[src/rtl/datamem_port_arbiter.sv]
// Data-memory port arbiter with a built-in block-copy engine.
// The CPU load/store path always owns the memory ports. The copy engine
// moves one byte per read/write pair and only uses a port in a cycle where
// the CPU leaves that port idle.
module datamem_port_arbiter #(
  parameter int ADDR_W = 8,
  parameter int DATA_W = 8,
  parameter int LEN_W  = 9
) (
  input  logic              i_clk,
  input  logic              i_rst_n,
  // CPU load/store path
  input  logic              i_cpu_rd_req,
  input  logic [ADDR_W-1:0] i_cpu_rd_addr,
  output logic [DATA_W-1:0] o_cpu_rd_data,
  input  logic              i_cpu_wr_req,
  input  logic [ADDR_W-1:0] i_cpu_wr_addr,
  input  logic [DATA_W-1:0] i_cpu_wr_data,
  // copy engine control
  input  logic              i_dma_start,
  input  logic              i_dma_abort,
  input  logic [ADDR_W-1:0] i_dma_src,
  input  logic [ADDR_W-1:0] i_dma_dst,
  input  logic [LEN_W-1:0]  i_dma_len,
  output logic              o_dma_busy,
  output logic              o_dma_done,
  // data memory side
  output logic [ADDR_W-1:0] o_data_rd_addr,
  input  logic [DATA_W-1:0] i_datamem_rd_data,
  output logic [ADDR_W-1:0] o_data_wr_addr,
  output logic [DATA_W-1:0] o_datamem_wr_data,
  output logic              o_store_to_mem
);

  typedef enum logic [1:0] {
    ST_IDLE = 2'd0,
    ST_RD   = 2'd1,
    ST_WR   = 2'd2,
    ST_DONE = 2'd3
  } state_t;

  state_t              r_state;
  logic [ADDR_W-1:0]   r_src_ptr;
  logic [ADDR_W-1:0]   r_dst_ptr;
  logic [LEN_W-1:0]    r_remaining;
  logic [DATA_W-1:0]   r_buf;
  logic                r_dma_busy;
  logic                r_dma_done;

  // The engine only gets a port in a cycle where the CPU is not using it.
  logic w_dma_rd;
  logic w_dma_wr;

  assign w_dma_rd = (r_state == ST_RD) && !i_cpu_rd_req;
  assign w_dma_wr = (r_state == ST_WR) && !i_cpu_wr_req;

  // Copy sequencer: busy/done are registered alongside the state so they
  // always reflect the state the FSM is currently in.
  always_ff @(posedge i_clk or negedge i_rst_n) begin
    if (!i_rst_n) begin
      r_state     <= ST_IDLE;
      r_src_ptr   <= '0;
      r_dst_ptr   <= '0;
      r_remaining <= '0;
      r_buf       <= '0;
      r_dma_busy  <= 1'b0;
      r_dma_done  <= 1'b0;
    end else begin
      case (r_state)
        ST_IDLE: begin
          if (i_dma_start) begin
            r_src_ptr   <= i_dma_src;
            r_dst_ptr   <= i_dma_dst;
            r_remaining <= i_dma_len;
            if (i_dma_len == '0) begin
              r_state    <= ST_DONE;
              r_dma_done <= 1'b1;
            end else begin
              r_state    <= ST_RD;
              r_dma_busy <= 1'b1;
            end
          end
        end
        ST_RD: begin
          if (i_dma_abort) begin
            r_state    <= ST_IDLE;
            r_dma_busy <= 1'b0;
          end else if (w_dma_rd) begin
            r_buf     <= i_datamem_rd_data;
            r_src_ptr <= r_src_ptr + 1'b1;
            r_state   <= ST_WR;
          end
        end
        ST_WR: begin
          if (i_dma_abort) begin
            r_state    <= ST_IDLE;
            r_dma_busy <= 1'b0;
          end else if (w_dma_wr) begin
            r_dst_ptr   <= r_dst_ptr + 1'b1;
            r_remaining <= r_remaining - 1'b1;
            if (r_remaining == LEN_W'(1)) begin
              r_state    <= ST_DONE;
              r_dma_busy <= 1'b0;
              r_dma_done <= 1'b1;
            end else begin
              r_state <= ST_RD;
            end
          end
        end
        ST_DONE: begin
          r_state    <= ST_IDLE;
          r_dma_done <= 1'b0;
        end
        default: begin
          r_state    <= ST_IDLE;
          r_dma_busy <= 1'b0;
          r_dma_done <= 1'b0;
        end
      endcase
    end
  end

  // Port muxing: the CPU address/data are the default on both ports.
  assign o_data_rd_addr    = w_dma_rd ? r_src_ptr : i_cpu_rd_addr;
  assign o_cpu_rd_data     = i_datamem_rd_data;
  assign o_data_wr_addr    = w_dma_wr ? r_dst_ptr : i_cpu_wr_addr;
  assign o_datamem_wr_data = w_dma_wr ? r_buf : i_cpu_wr_data;
  // Write enable is gated by reset so no store can slip out while rst_n is low.
  assign o_store_to_mem    = i_rst_n & (w_dma_wr | i_cpu_wr_req);

  assign o_dma_busy = r_dma_busy;
  assign o_dma_done = r_dma_done;

endmodule

[config.mk]
export PLATFORM = ihp-sg13g2
export DESIGN_NAME = datamem_port_arbiter
export DESIGN_NICKNAME = d
export VERILOG_FILES = /design/src/rtl/datamem_port_arbiter.sv
export SDC_FILE = /design/constraint.sdc
export NUM_CORES = 1
export LEC_CHECK = 0
export BUFFER_PORTS_ARGS = -buffer_cell sg13g2_buf_2
export CAP_MARGIN = 20
export CORE_UTILIZATION = 50
export CTS_CLUSTER_DIAMETER = 30
export DETAILED_ROUTE_END_ITERATION = 8
export MAX_ROUTING_LAYER = Metal4
export PLACE_DENSITY_LB_ADDON = 0.08
export SLEW_MARGIN = 10
export SYNTH_ARGS = -nofsm -noshare
export SYNTH_HDL_FRONTEND = slang
export SYNTH_SLANG_ARGS = --single-unit
[constraint.sdc]
create_clock -name i_clk -period 1.38 [get_ports i_clk]
set_input_delay 0.276 -clock i_clk [delete_from_list [all_inputs] [get_ports i_clk]]
set_output_delay 0.276 -clock i_clk [all_outputs]
set_load 0.01 [all_outputs]
; Word level (Yosys, flattened, before mapping)
; Index checks and enable logic that the tools add are counted.
[totals]
word_cells = 81
register_bits = 37
latch_bits = 0
mem_count = 0
out_inout_bits = 35
ramBits = 0
mem_bits_ro = 0
input_bits = 63
[classes]
bitwise = 3
n_reduce_logical = 16
n_mul = 0
add_sub_neg = 3
mux = 36
n_eq_ne = 16
shift = 0
order_cmp = 0
div = 0
[op_table]
columns = cell, count
row1 = $mux 8, 9
row2 = $pmux 8 s2, 2
row3 = $mux 9, 3
row4 = $pmux 9 s2, 1
row5 = $add 8x1->8 const B, 2
row6 = $ne 2x2->1 const B, 8
row7 = $mux 2, 7
row8 = $reduce_and 6->1, 2
row9 = $mux 1, 11
row10 = $eq 9x1->1 const B, 1
row11 = $logic_not 9->1, 1
row12 = $sub 9x1->9 const B, 1
row13 = $pmux 2 s4, 1
row14 = $reduce_and 4->1, 2
row15 = $ne 3x3->1 const B, 2
row16 = $pmux 1 s3, 2
row17 = $reduce_and 3->1, 2
row18 = $reduce_bool 3->1, 2
row19 = $eq 2x2->1 const B, 2
row20 = $reduce_bool 2->1, 2
row21 = $ne 3x2->1 const B, 1
row22 = $eq 2x1->1 const B, 1
row23 = $logic_and 1x1->1, 2
row24 = $logic_not 1->1, 2
row25 = other kinds (5), 5

; Logic depth before layout (Yosys ltp)
; Gate-level depths: netlist of run 1.
[logic_depth]
depth_word = 5
mapped_depth = 6

; Worst setup path before layout of run 1
; No wires, ideal clock.
[synth_timing]
kind = register to output
startpoint = reg r_state[1]
endpoint = out o_data_wr_addr[4]
path_buffers = 3
path_stages_with_launch = 7
path_slack_ns = 0.233
t_arrival_ns = 0.871
cell_sequence = dfrbpq_1 -> buf_8 -> nor2b_2 -> and2_1 -> buf_8 -> buf_8 -> mux2_1
[synth_via]
elab_chain_cells = 3
[synth_rtl]
columns = item, line
row1 = start: declaration, 42  ; state_t r_state;
row2 = start signal: assignment, 61  ; r_state <= ST_IDLE;
row3 = start signal: assignment, 76  ; r_state <= ST_DONE;
row4 = start signal: assignment, 79  ; r_state <= ST_RD;
row5 = $eq 2x2->1, 55  ; assign w_dma_wr = (r_state == ST_WR) && !i_cpu_wr_req;
row6 = $logic_and 1x1->1, 55
row7 = $mux 8, 126  ; assign o_data_wr_addr = w_dma_wr ? r_dst_ptr : i_cpu_wr_addr;
row8 = end: declaration, 30  ; output logic [ADDR_W-1:0] o_data_wr_addr,
; No other way between the ends.

; Worst setup path after layout of run 1
[layout_timing]
startpoint = reg r_state[1]
endpoint = out o_data_wr_addr[7]
; The elaborated chain is that of the path after synthesis.

==> results of run 1 <==
## flip-flops by register name, indices dropped and copies added, names as in the netlist
signal and cells:
o_dma_busy 1, r_state 2, r_src_ptr 8, o_dma_done 1, r_remaining 9, r_buf 8
r_dst_ptr 8
## path summary, 6_finish.rpt
| path | end | slack, ps | startpoint |
|---|---|---|---|
| min in group asynchronous | r_dst_ptr[3]$_DFFE_PN0P_ | 280 | i_rst_n |
| hold / removal | r_dst_ptr[7]$_DFFE_PN0P_ | 240 | i_dma_dst[7] |
| max in group asynchronous | o_dma_busy$_DFFE_PN0P_ | 660 | i_rst_n |
| setup reg to reg | r_dst_ptr[6]$_DFFE_PN0P_ | 150 | r_state[1]$_DFFE_PN0P_ |
| hold reg to reg | r_src_ptr[7]$_DFFE_PN0P_ | 300 | r_src_ptr[7]$_DFFE_PN0P_ |
| setup / recovery | o_data_wr_addr[7] | 50 | r_state[1]$_DFFE_PN0P_ |
## metal layers
| metal | wire (um) | part of all wire |
|---|---|---|
| Metal2 | 6280 | 0.53 |
| Metal3 | 5120 | 0.43 |
| Metal4 | 460 | 0.039 |
| Metal5 | 0 | 0 |
## cell usage in the layout (no fill, tap or decap), types with 6 or more instances in the layout
cell and count:
sg13g2_nand2b_1 9, sg13g2_o21ai_1 28, sg13g2_inv_1 18, sg13g2_buf_2 100, sg13g2_nor2_1 13, sg13g2_dfrbpq_1 36
sg13g2_and2_1 6, sg13g2_a21oi_1 10, sg13g2_or4_1 8, sg13g2_a22oi_1 15, sg13g2_mux2_1 33, sg13g2_nor3_1 10
sg13g2_buf_1 38, sg13g2_buf_4 9, sg13g2_nand2_1 19, sg13g2_nand3_1 30, sg13g2_nand4_1 17, sg13g2_nor4_1 10
## power by group through the flow
| stage | clock network (mW) | registers [mW] | logic [mW] |
|---|---|---|---|
| global placement | 0 | 2.12 | 0.840 |
| floorplan | 0 | 2.06 | 0.597 |
| CTS | 0.528 | 2.12 | 0.867 |
| global route | 0.575 | 2.16 | 0.961 |
| detailed placement | 0 | 2.14 | 0.859 |
| finish | 0.520 | 2.12 | 0.870 |
## critical path, delay by kind of cell (launching register included)
family	cells	cell delay [ps]
buffers and inverters	2	200
flip-flops	1	200
multiplexers	1	160
AND/OR/NAND/NOR	2	260
## per-stage QoR
step | total power [mW] | hold WS, ps | cell area [um2] | instances
2_1_floorplan | 2.66 | 273 | 4850 | 320
3_3_place_gp | 2.96 | 286 | 5780 | 430
3_5_place_dp | 3.00 | 289 | 5780 | 430
4_1_cts | 3.51 | 225 | 5920 | 442
5_1_grt | 3.70 | 226 | 5940 | 444
6_report | 3.51 | 238 | 5940 | 444
## cell families after synthesis
logic type	Yosys count	synth area share
muxes	33	0.123
AOI/OAI and AO/OA	58	0.119
and+or+nand+nor	148	0.302
buffers and inverters	44	0.0823
DFF	37	0.374
## timing repair
item / 4_1_cts / 5_1_grt
setup endpoints to repair: 15 / 23
gates resized for setup: 1 / 2
hold endpoints to repair: 0 / 0
setup buffers: 0 / 2
pin swaps: 0 / 1
## layout make-up
type | count | area (um2)
clock buffers | 9 | 131
clock inverters | 3 | 16.3
fillers | 511 | 3310
inverters | 15 | 81.6
multi-input cells | 239 | 2650
flip-flops and latches | 37 | 1810
repair buffers | 141 | 1250
==> results list, run 1 <==
- Switch share: 0.276
* Initial antenna violation count: 0
- Share of the core filled with cells: 0.642
* Tap cells: 0
- The number of clock buffers added by TritonCTS is 9.
- Number of setup violations in the final report: 0
- Across every metal layer, demand over resource in global routing totals 0.127.
- Number of global-route vias before repair: 2876
- Post-route minimum period: 1330 ps
- In the finished design, the share of the clock period the worst path needs comes to 0.961.
* Post-detailed-route DRC marker count: 0
- Deepest clock path buffer count: 2
* Worst Path Arrival: 1050 ps
- Fraction of the yosys area taken by sequential cells: 0.374
- Fraction of power consumed by combinational cells: 0.248
- I/O Pins: 98
- Synth warn: 1
- Summing every instance area after synthesis gives 0.00485 mm2.
* Hold Crit Depth: 3
* Synth area leaders: sg13g2_dfrbpq_1 (37%), sg13g2_mux2_1 (12%), sg13g2_nand3_1 (5.6%)
* Layout Nets: 506
- Maximum clock skew at final layout: 10.7 ps
* Setup TNS Final: 0 ps
* Share of power burned in the clock network: 0.148
* Port Buffers: 97
- The critical path in this run is classified as flop to output port.
- Counting every instance in the synthesized netlist gives 320.
* Mean routed wirelength per cell: 26.7 um
* Slew Viols, Final: 0
- P_sw: 0.970 mW
- Summed over all layers, the global routing overflow is 0.
- Walking the worst path, the cells encountered are nor2b_2, and2_2, buf_8, mux2_1, buf_2.
- In the global route stage, Metal3 resource usage came out at 0.136.
* Final RePlAce weighted congestion: 0.601
- Worst Reg-to-Reg Cells: 6
- Post-synth top flop: sg13g2_dfrbpq_1
- Startpoint class of the critical path: flop
- Setup slack on the critical path of the routed design comes to 54.5 ps.
- Sequential cell fraction of total power: 0.604
* Total vias in the final route: 2810
* Number of nets produced by synthesis: 383
- Setup repair after global routing could not meet its margin everywhere.
- The initialized floorplan defines 25 standard-cell rows.
- From synthesis to final layout, the design area changed by 22.5%.
- Antenna Nets Post-Route: 0
- Max-cap viol count: 0
- Synthesized flop and latch total: 37
- The later pin in the worst-skew pair is clocked with a latency of 230 ps.
* Grt Metal2 use: 0.239
* 1st-pass router iterations: 4
* Slowest cell on crit path: sg13g2_dfrbpq_2
* Cts-stage hold buffer count: 0
- Final Routed Wirelength: 11900 um
- Antenna Diode Count: 0
- Largest stage delay on the critical path: 200 ps
* Largest area contributor in the synthesized netlist: sg13g2_dfrbpq_1
- The most common cell in the synthesized netlist is sg13g2_dfrbpq_1.
- Initial standard-cell utilization of the core: 0.525
- The path class of the tightest hold or removal check is input pin to flop.
* P_int: 2.54 mW
- The die covers 0.0178 mm2.
- The commonest cells after synthesis are sg13g2_dfrbpq_1 (37), sg13g2_mux2_1 (33), sg13g2_nand3_1 (30).
* First-pass GRT wire length: 18400 um
- After global routing, the most crowded layer is Metal2.
- For the pin with the worst max-slew slack, the measured transition is 305 ps.
* Sink count of the clock tree: 37
- STA classifies the critical path endpoint as an output port.
- The share of synthesized area in the top cell type comes to 0.374.
* Pins over their fanout limit: 0
- Summed over all nets, the half-perimeter wirelength after detailed placement is 9380 um.
- Max_slew headroom: 0.879
- In the global route stage, Metal4 resource usage came out at 0.00344.
* Share of layout cells above drive strength 1: 0.275
- Netlist cell types: 31
- The flow ran to the end, and the final reports show no timing, DRC or antenna violations.
- Worst IR drop on VDD: 0.0110 V
- Root buffer cell: sg13g2_buf_4
- Clock Pin Slew Worst Setup and Hold Paths: 50 ps
- From left edge to right edge, the die measures 134 um.
* Number of vias per cell after detailed routing: 6.33
* Hold Vio Cnt, Final: 0
* Syn avg cell area: 15.2 um2
* Critical path required time: 1100 ps
* Power per standard cell area: 591 mW/mm2
- Timing-limited maximum frequency: 0.754 GHz
* Largest net degree at the start of global routing: 9
* Vert. Die Dim: 134 um
- TritonCTS built the clock tree.
- Setup slack at placement: 143 ps
- Of all nets on the critical path, the largest fanout is 8.
* Core Area: 0.00925 mm2
- Leakage power: 236 nW
* DRT iter0 DRCs: 199
- Deepest level of the CTS H-tree: 3
No activity file was read; power rests on OpenSTA's default activity.
==> run 2, diff against run 1 <==
==> constraint.sdc (replaced) <==
create_clock -name i_clk -period 1.38 [get_ports i_clk]
set_input_delay 0.276 -clock i_clk [delete_from_list [all_inputs] [get_ports i_clk]]
set_output_delay 0.276 -clock i_clk [all_outputs]
set_load 0.05 [all_outputs]
==> results list, run 2 (synthesis results as in run 1) <==
- Run status: finished, final reports clean
- CTS Buf Count: 9 (unchanged)
* I/O Pins: 98 (unchanged)
* Die X: 134 um (unchanged)
- Vert. Die Dim: 134 um (unchanged)
- Worst Path Arrival: 1090 ps (+40 ps)
- The max-slew violation count was 0 (unchanged).
- Cts-stage hold buffer count: 0 (unchanged)
- The area growth from synthesis to layout is 25.5%.
- Antenna Nets Post-Route: 0 (unchanged)
- Total GRT Usage: 0.130 (+0.00303)
* Mean routed wirelength per cell: 27.0 um (+0.89%)
- Total vias in the final route: 2882 (+2.6%)
- Total routed wire length on the Metal2 layer: 6380 um (+1.6%)
* Most common cell after layout, fill and taps aside: sg13g2_buf_2
- The worst hold path begins at i_dma_dst[7].
- The via density per instance came to 6.46 (+2.1%).
- Number of buffer and inverter instances along the worst setup path: 2 (unchanged)
* Root buffer cell: sg13g2_buf_4
- The later-pin clock latency in the skew report came to 230 ps (about the same).
- Worst-path cell chain: nor2b_2, and2_2, buf_8, mux2_1, buf_4
- The fraction of final layout cells with drive strength greater than 1 is 0.283 (+0.00774).
- Final period utilization: 0.987 (+0.0266)
- More flip-flops sit in one register than any other, and that register is r_remaining.
- The startpoint identified for the worst register-to-register timing path is r_state[1]$_DFFE_PN0P_.
- The maximum clock path buffer count was 2 (unchanged).
* Worst Reg-to-Reg Cells: 7 (+1)
- Tracing the worst setup path back leads to its startpoint at r_state[1]$_DFFE_PN0P_.
* Routed length on Metal4: 556 um (+21%)
- Commonest non-fill, non-tap cells in the layout: sg13g2_buf_2 (82), sg13g2_buf_1 (37), sg13g2_dfrbpq_1 (35)
- Hold Vio Cnt, Final: 0 (unchanged)
- The detailed-placement wirelength estimate was 9540 um (+1.6%).
- Slowest cell on crit path: sg13g2_dfrbpq_2
- Path class of the lowest-slack min-delay path: input pin to flop
- The depth of the CTS H-tree is 3 (unchanged).
- The worst slew slack as a fraction of its limit was 0.875 (-0.00321).
* Final Routed Wirelength: 12000 um (+1.3%)
- The setup path with the least slack is of type flop to output port.
- Global route total overflow: 0 (unchanged)
- Die Outline Area: 0.0178 mm2 (unchanged)
- The starting density of the core was 0.525 (unchanged).
- The maximum clock frequency came to 0.734 GHz (-2.7%).
* Port Buffers: 97 (unchanged)
- Pins over their fanout limit: 0 (unchanged)
* DRT iter0 DRCs: 201 (+1.0%)
* Startpoint class of the critical path: flop
- Gate family responsible for the most delay along the worst path: simple AND/OR/NAND/NOR gates
- The number of iterations in the first detailed-routing pass is 4 (unchanged).
- The clock slew seen by the registers of the worst setup and hold paths was 50 ps (about the same).
- Share of the core filled with cells: 0.658 (+0.0157)
- The final net count was 508 (+0.40%).
- The number of antenna diodes came to 0 (unchanged).
- The setup total negative slack was 0 ps (unchanged).
- The Metal3 routed wirelength was 5090 um (-0.70%).
- The clock tree skew after final layout is 6.00 ps (-4.72 ps).
- The first-pass GRT wire length is 18800 um (+2.0%).
- Hold Crit Depth: 3 (unchanged)
* Hold EP: r_dst_ptr[7]$_DFFE_PN0P_
- RSZ-0062 raised after global routing: true
- Power per standard cell area: 601 mW/mm2 (+1.7%)
* Number of global-route vias before repair: 2967 (+3.2%)
- Kind of end point of the critical path: output port
* Number of setup violations in the final report: 0 (unchanged)
- Initial antenna violation count: 0 (unchanged)
- Flip-flop count of the largest register, all copies and words added: 9 (unchanged)
- The register-to-register path setup slack came to 120 ps (-30 ps).
- Post-detailed-route DRC marker count: 0 (unchanged)
- The final weighted congestion in routability-driven placement came to 0.605 (+0.65%).
* Core Area: 0.00925 mm2 (unchanged)
- Post-route minimum period: 1360 ps (+36.7 ps)
- The worst-path maximum fanout is 8 (unchanged).
* Max-cap viol count: 0 (unchanged)
* Pin slew with the least headroom to its limit: 313 ps (+8.05 ps)
* Sink count of the clock tree: 37 (unchanged)
- The endpoint identified for the worst register-to-register timing path is r_dst_ptr[4]$_DFFE_PN0P_.
- Worst IR drop on VDD: 0.00568 V (-49%)
- Largest stage delay on the critical path: 200 ps (about the same)
- The cell leakage power is 235 nW (-0.44%).
- Clock tree from TritonCTS: done
- The required time of the critical path is 1100 ps (about the same).
- Row count: 25 (unchanged)
- The pin count of the biggest net entering global routing was 9 (unchanged).
- Tap cells: 0 (unchanged)
-- run 2: stage by stage --
stage | instances | total power, mW | hold WS [ps] | setup slack (ps) | cell area (um2)
after detailed placement | 432 | 3.13 | 302 | 96.9 | 5800
after floorplan | 320 | 2.79 | 273 | 132 | 4850
after global placement | 432 | 3.10 | 283 | 108 | 5800
after CTS | 445 | 3.65 | 219 | 3.52 | 6010
after global routing | 446 | 3.87 | 208 | -56.7 | 6090
final | 446 | 3.66 | 230 | 17.8 | 6090
-- run 2: repair_timing --
item,in CTS,in global routing
setup buffers,1,1
resized for setup,12,13
pin swaps,1,2
endpoints found under the setup margin,23,24
-- run 2: cell type report --
class	count	area [um2]
clock buffers	9	131
clock inverters	3	16.3
fillers	481	3160
inverters	15	81.6
multi-input cells	239	2650
flip-flops and latches	37	1820
repair buffers	143	1400
-- run 2: worst min-delay path, cell delays in order --
cell and delay [ps]:
sg13g2_buf_2 60, sg13g2_nor2_1 60, sg13g2_nor4_1 40
-- run 2: power by group --
group          switching (mW)  internal, mW  total, mW
Combinational           0.576         0.446       1.02
Sequential              0.247          1.88       2.13
Clock                   0.264         0.245      0.509
Total                    1.09          2.57       3.66
-- run 2: worst max path at each step --
stage	to	slack, ps	cells after the start
floorplan	o_data_wr_addr[4]	130	6
global placement	o_data_wr_addr[2]	110	6
detailed placement	o_datamem_wr_data[7]	100	6
CTS	o_data_wr_addr[6]	4	5
global route	o_data_wr_addr[5]	-60	5
finish	o_datamem_wr_data[7]	20	5
-- run 2: layer usage --
layer,GRT usage,up-vias,part of all wire
Metal5,-,-,0
Metal4,0.00371,0,0.046
Metal3,0.137,87,0.42
Metal2,0.247,1338,0.53
Metal1,-,1457,-
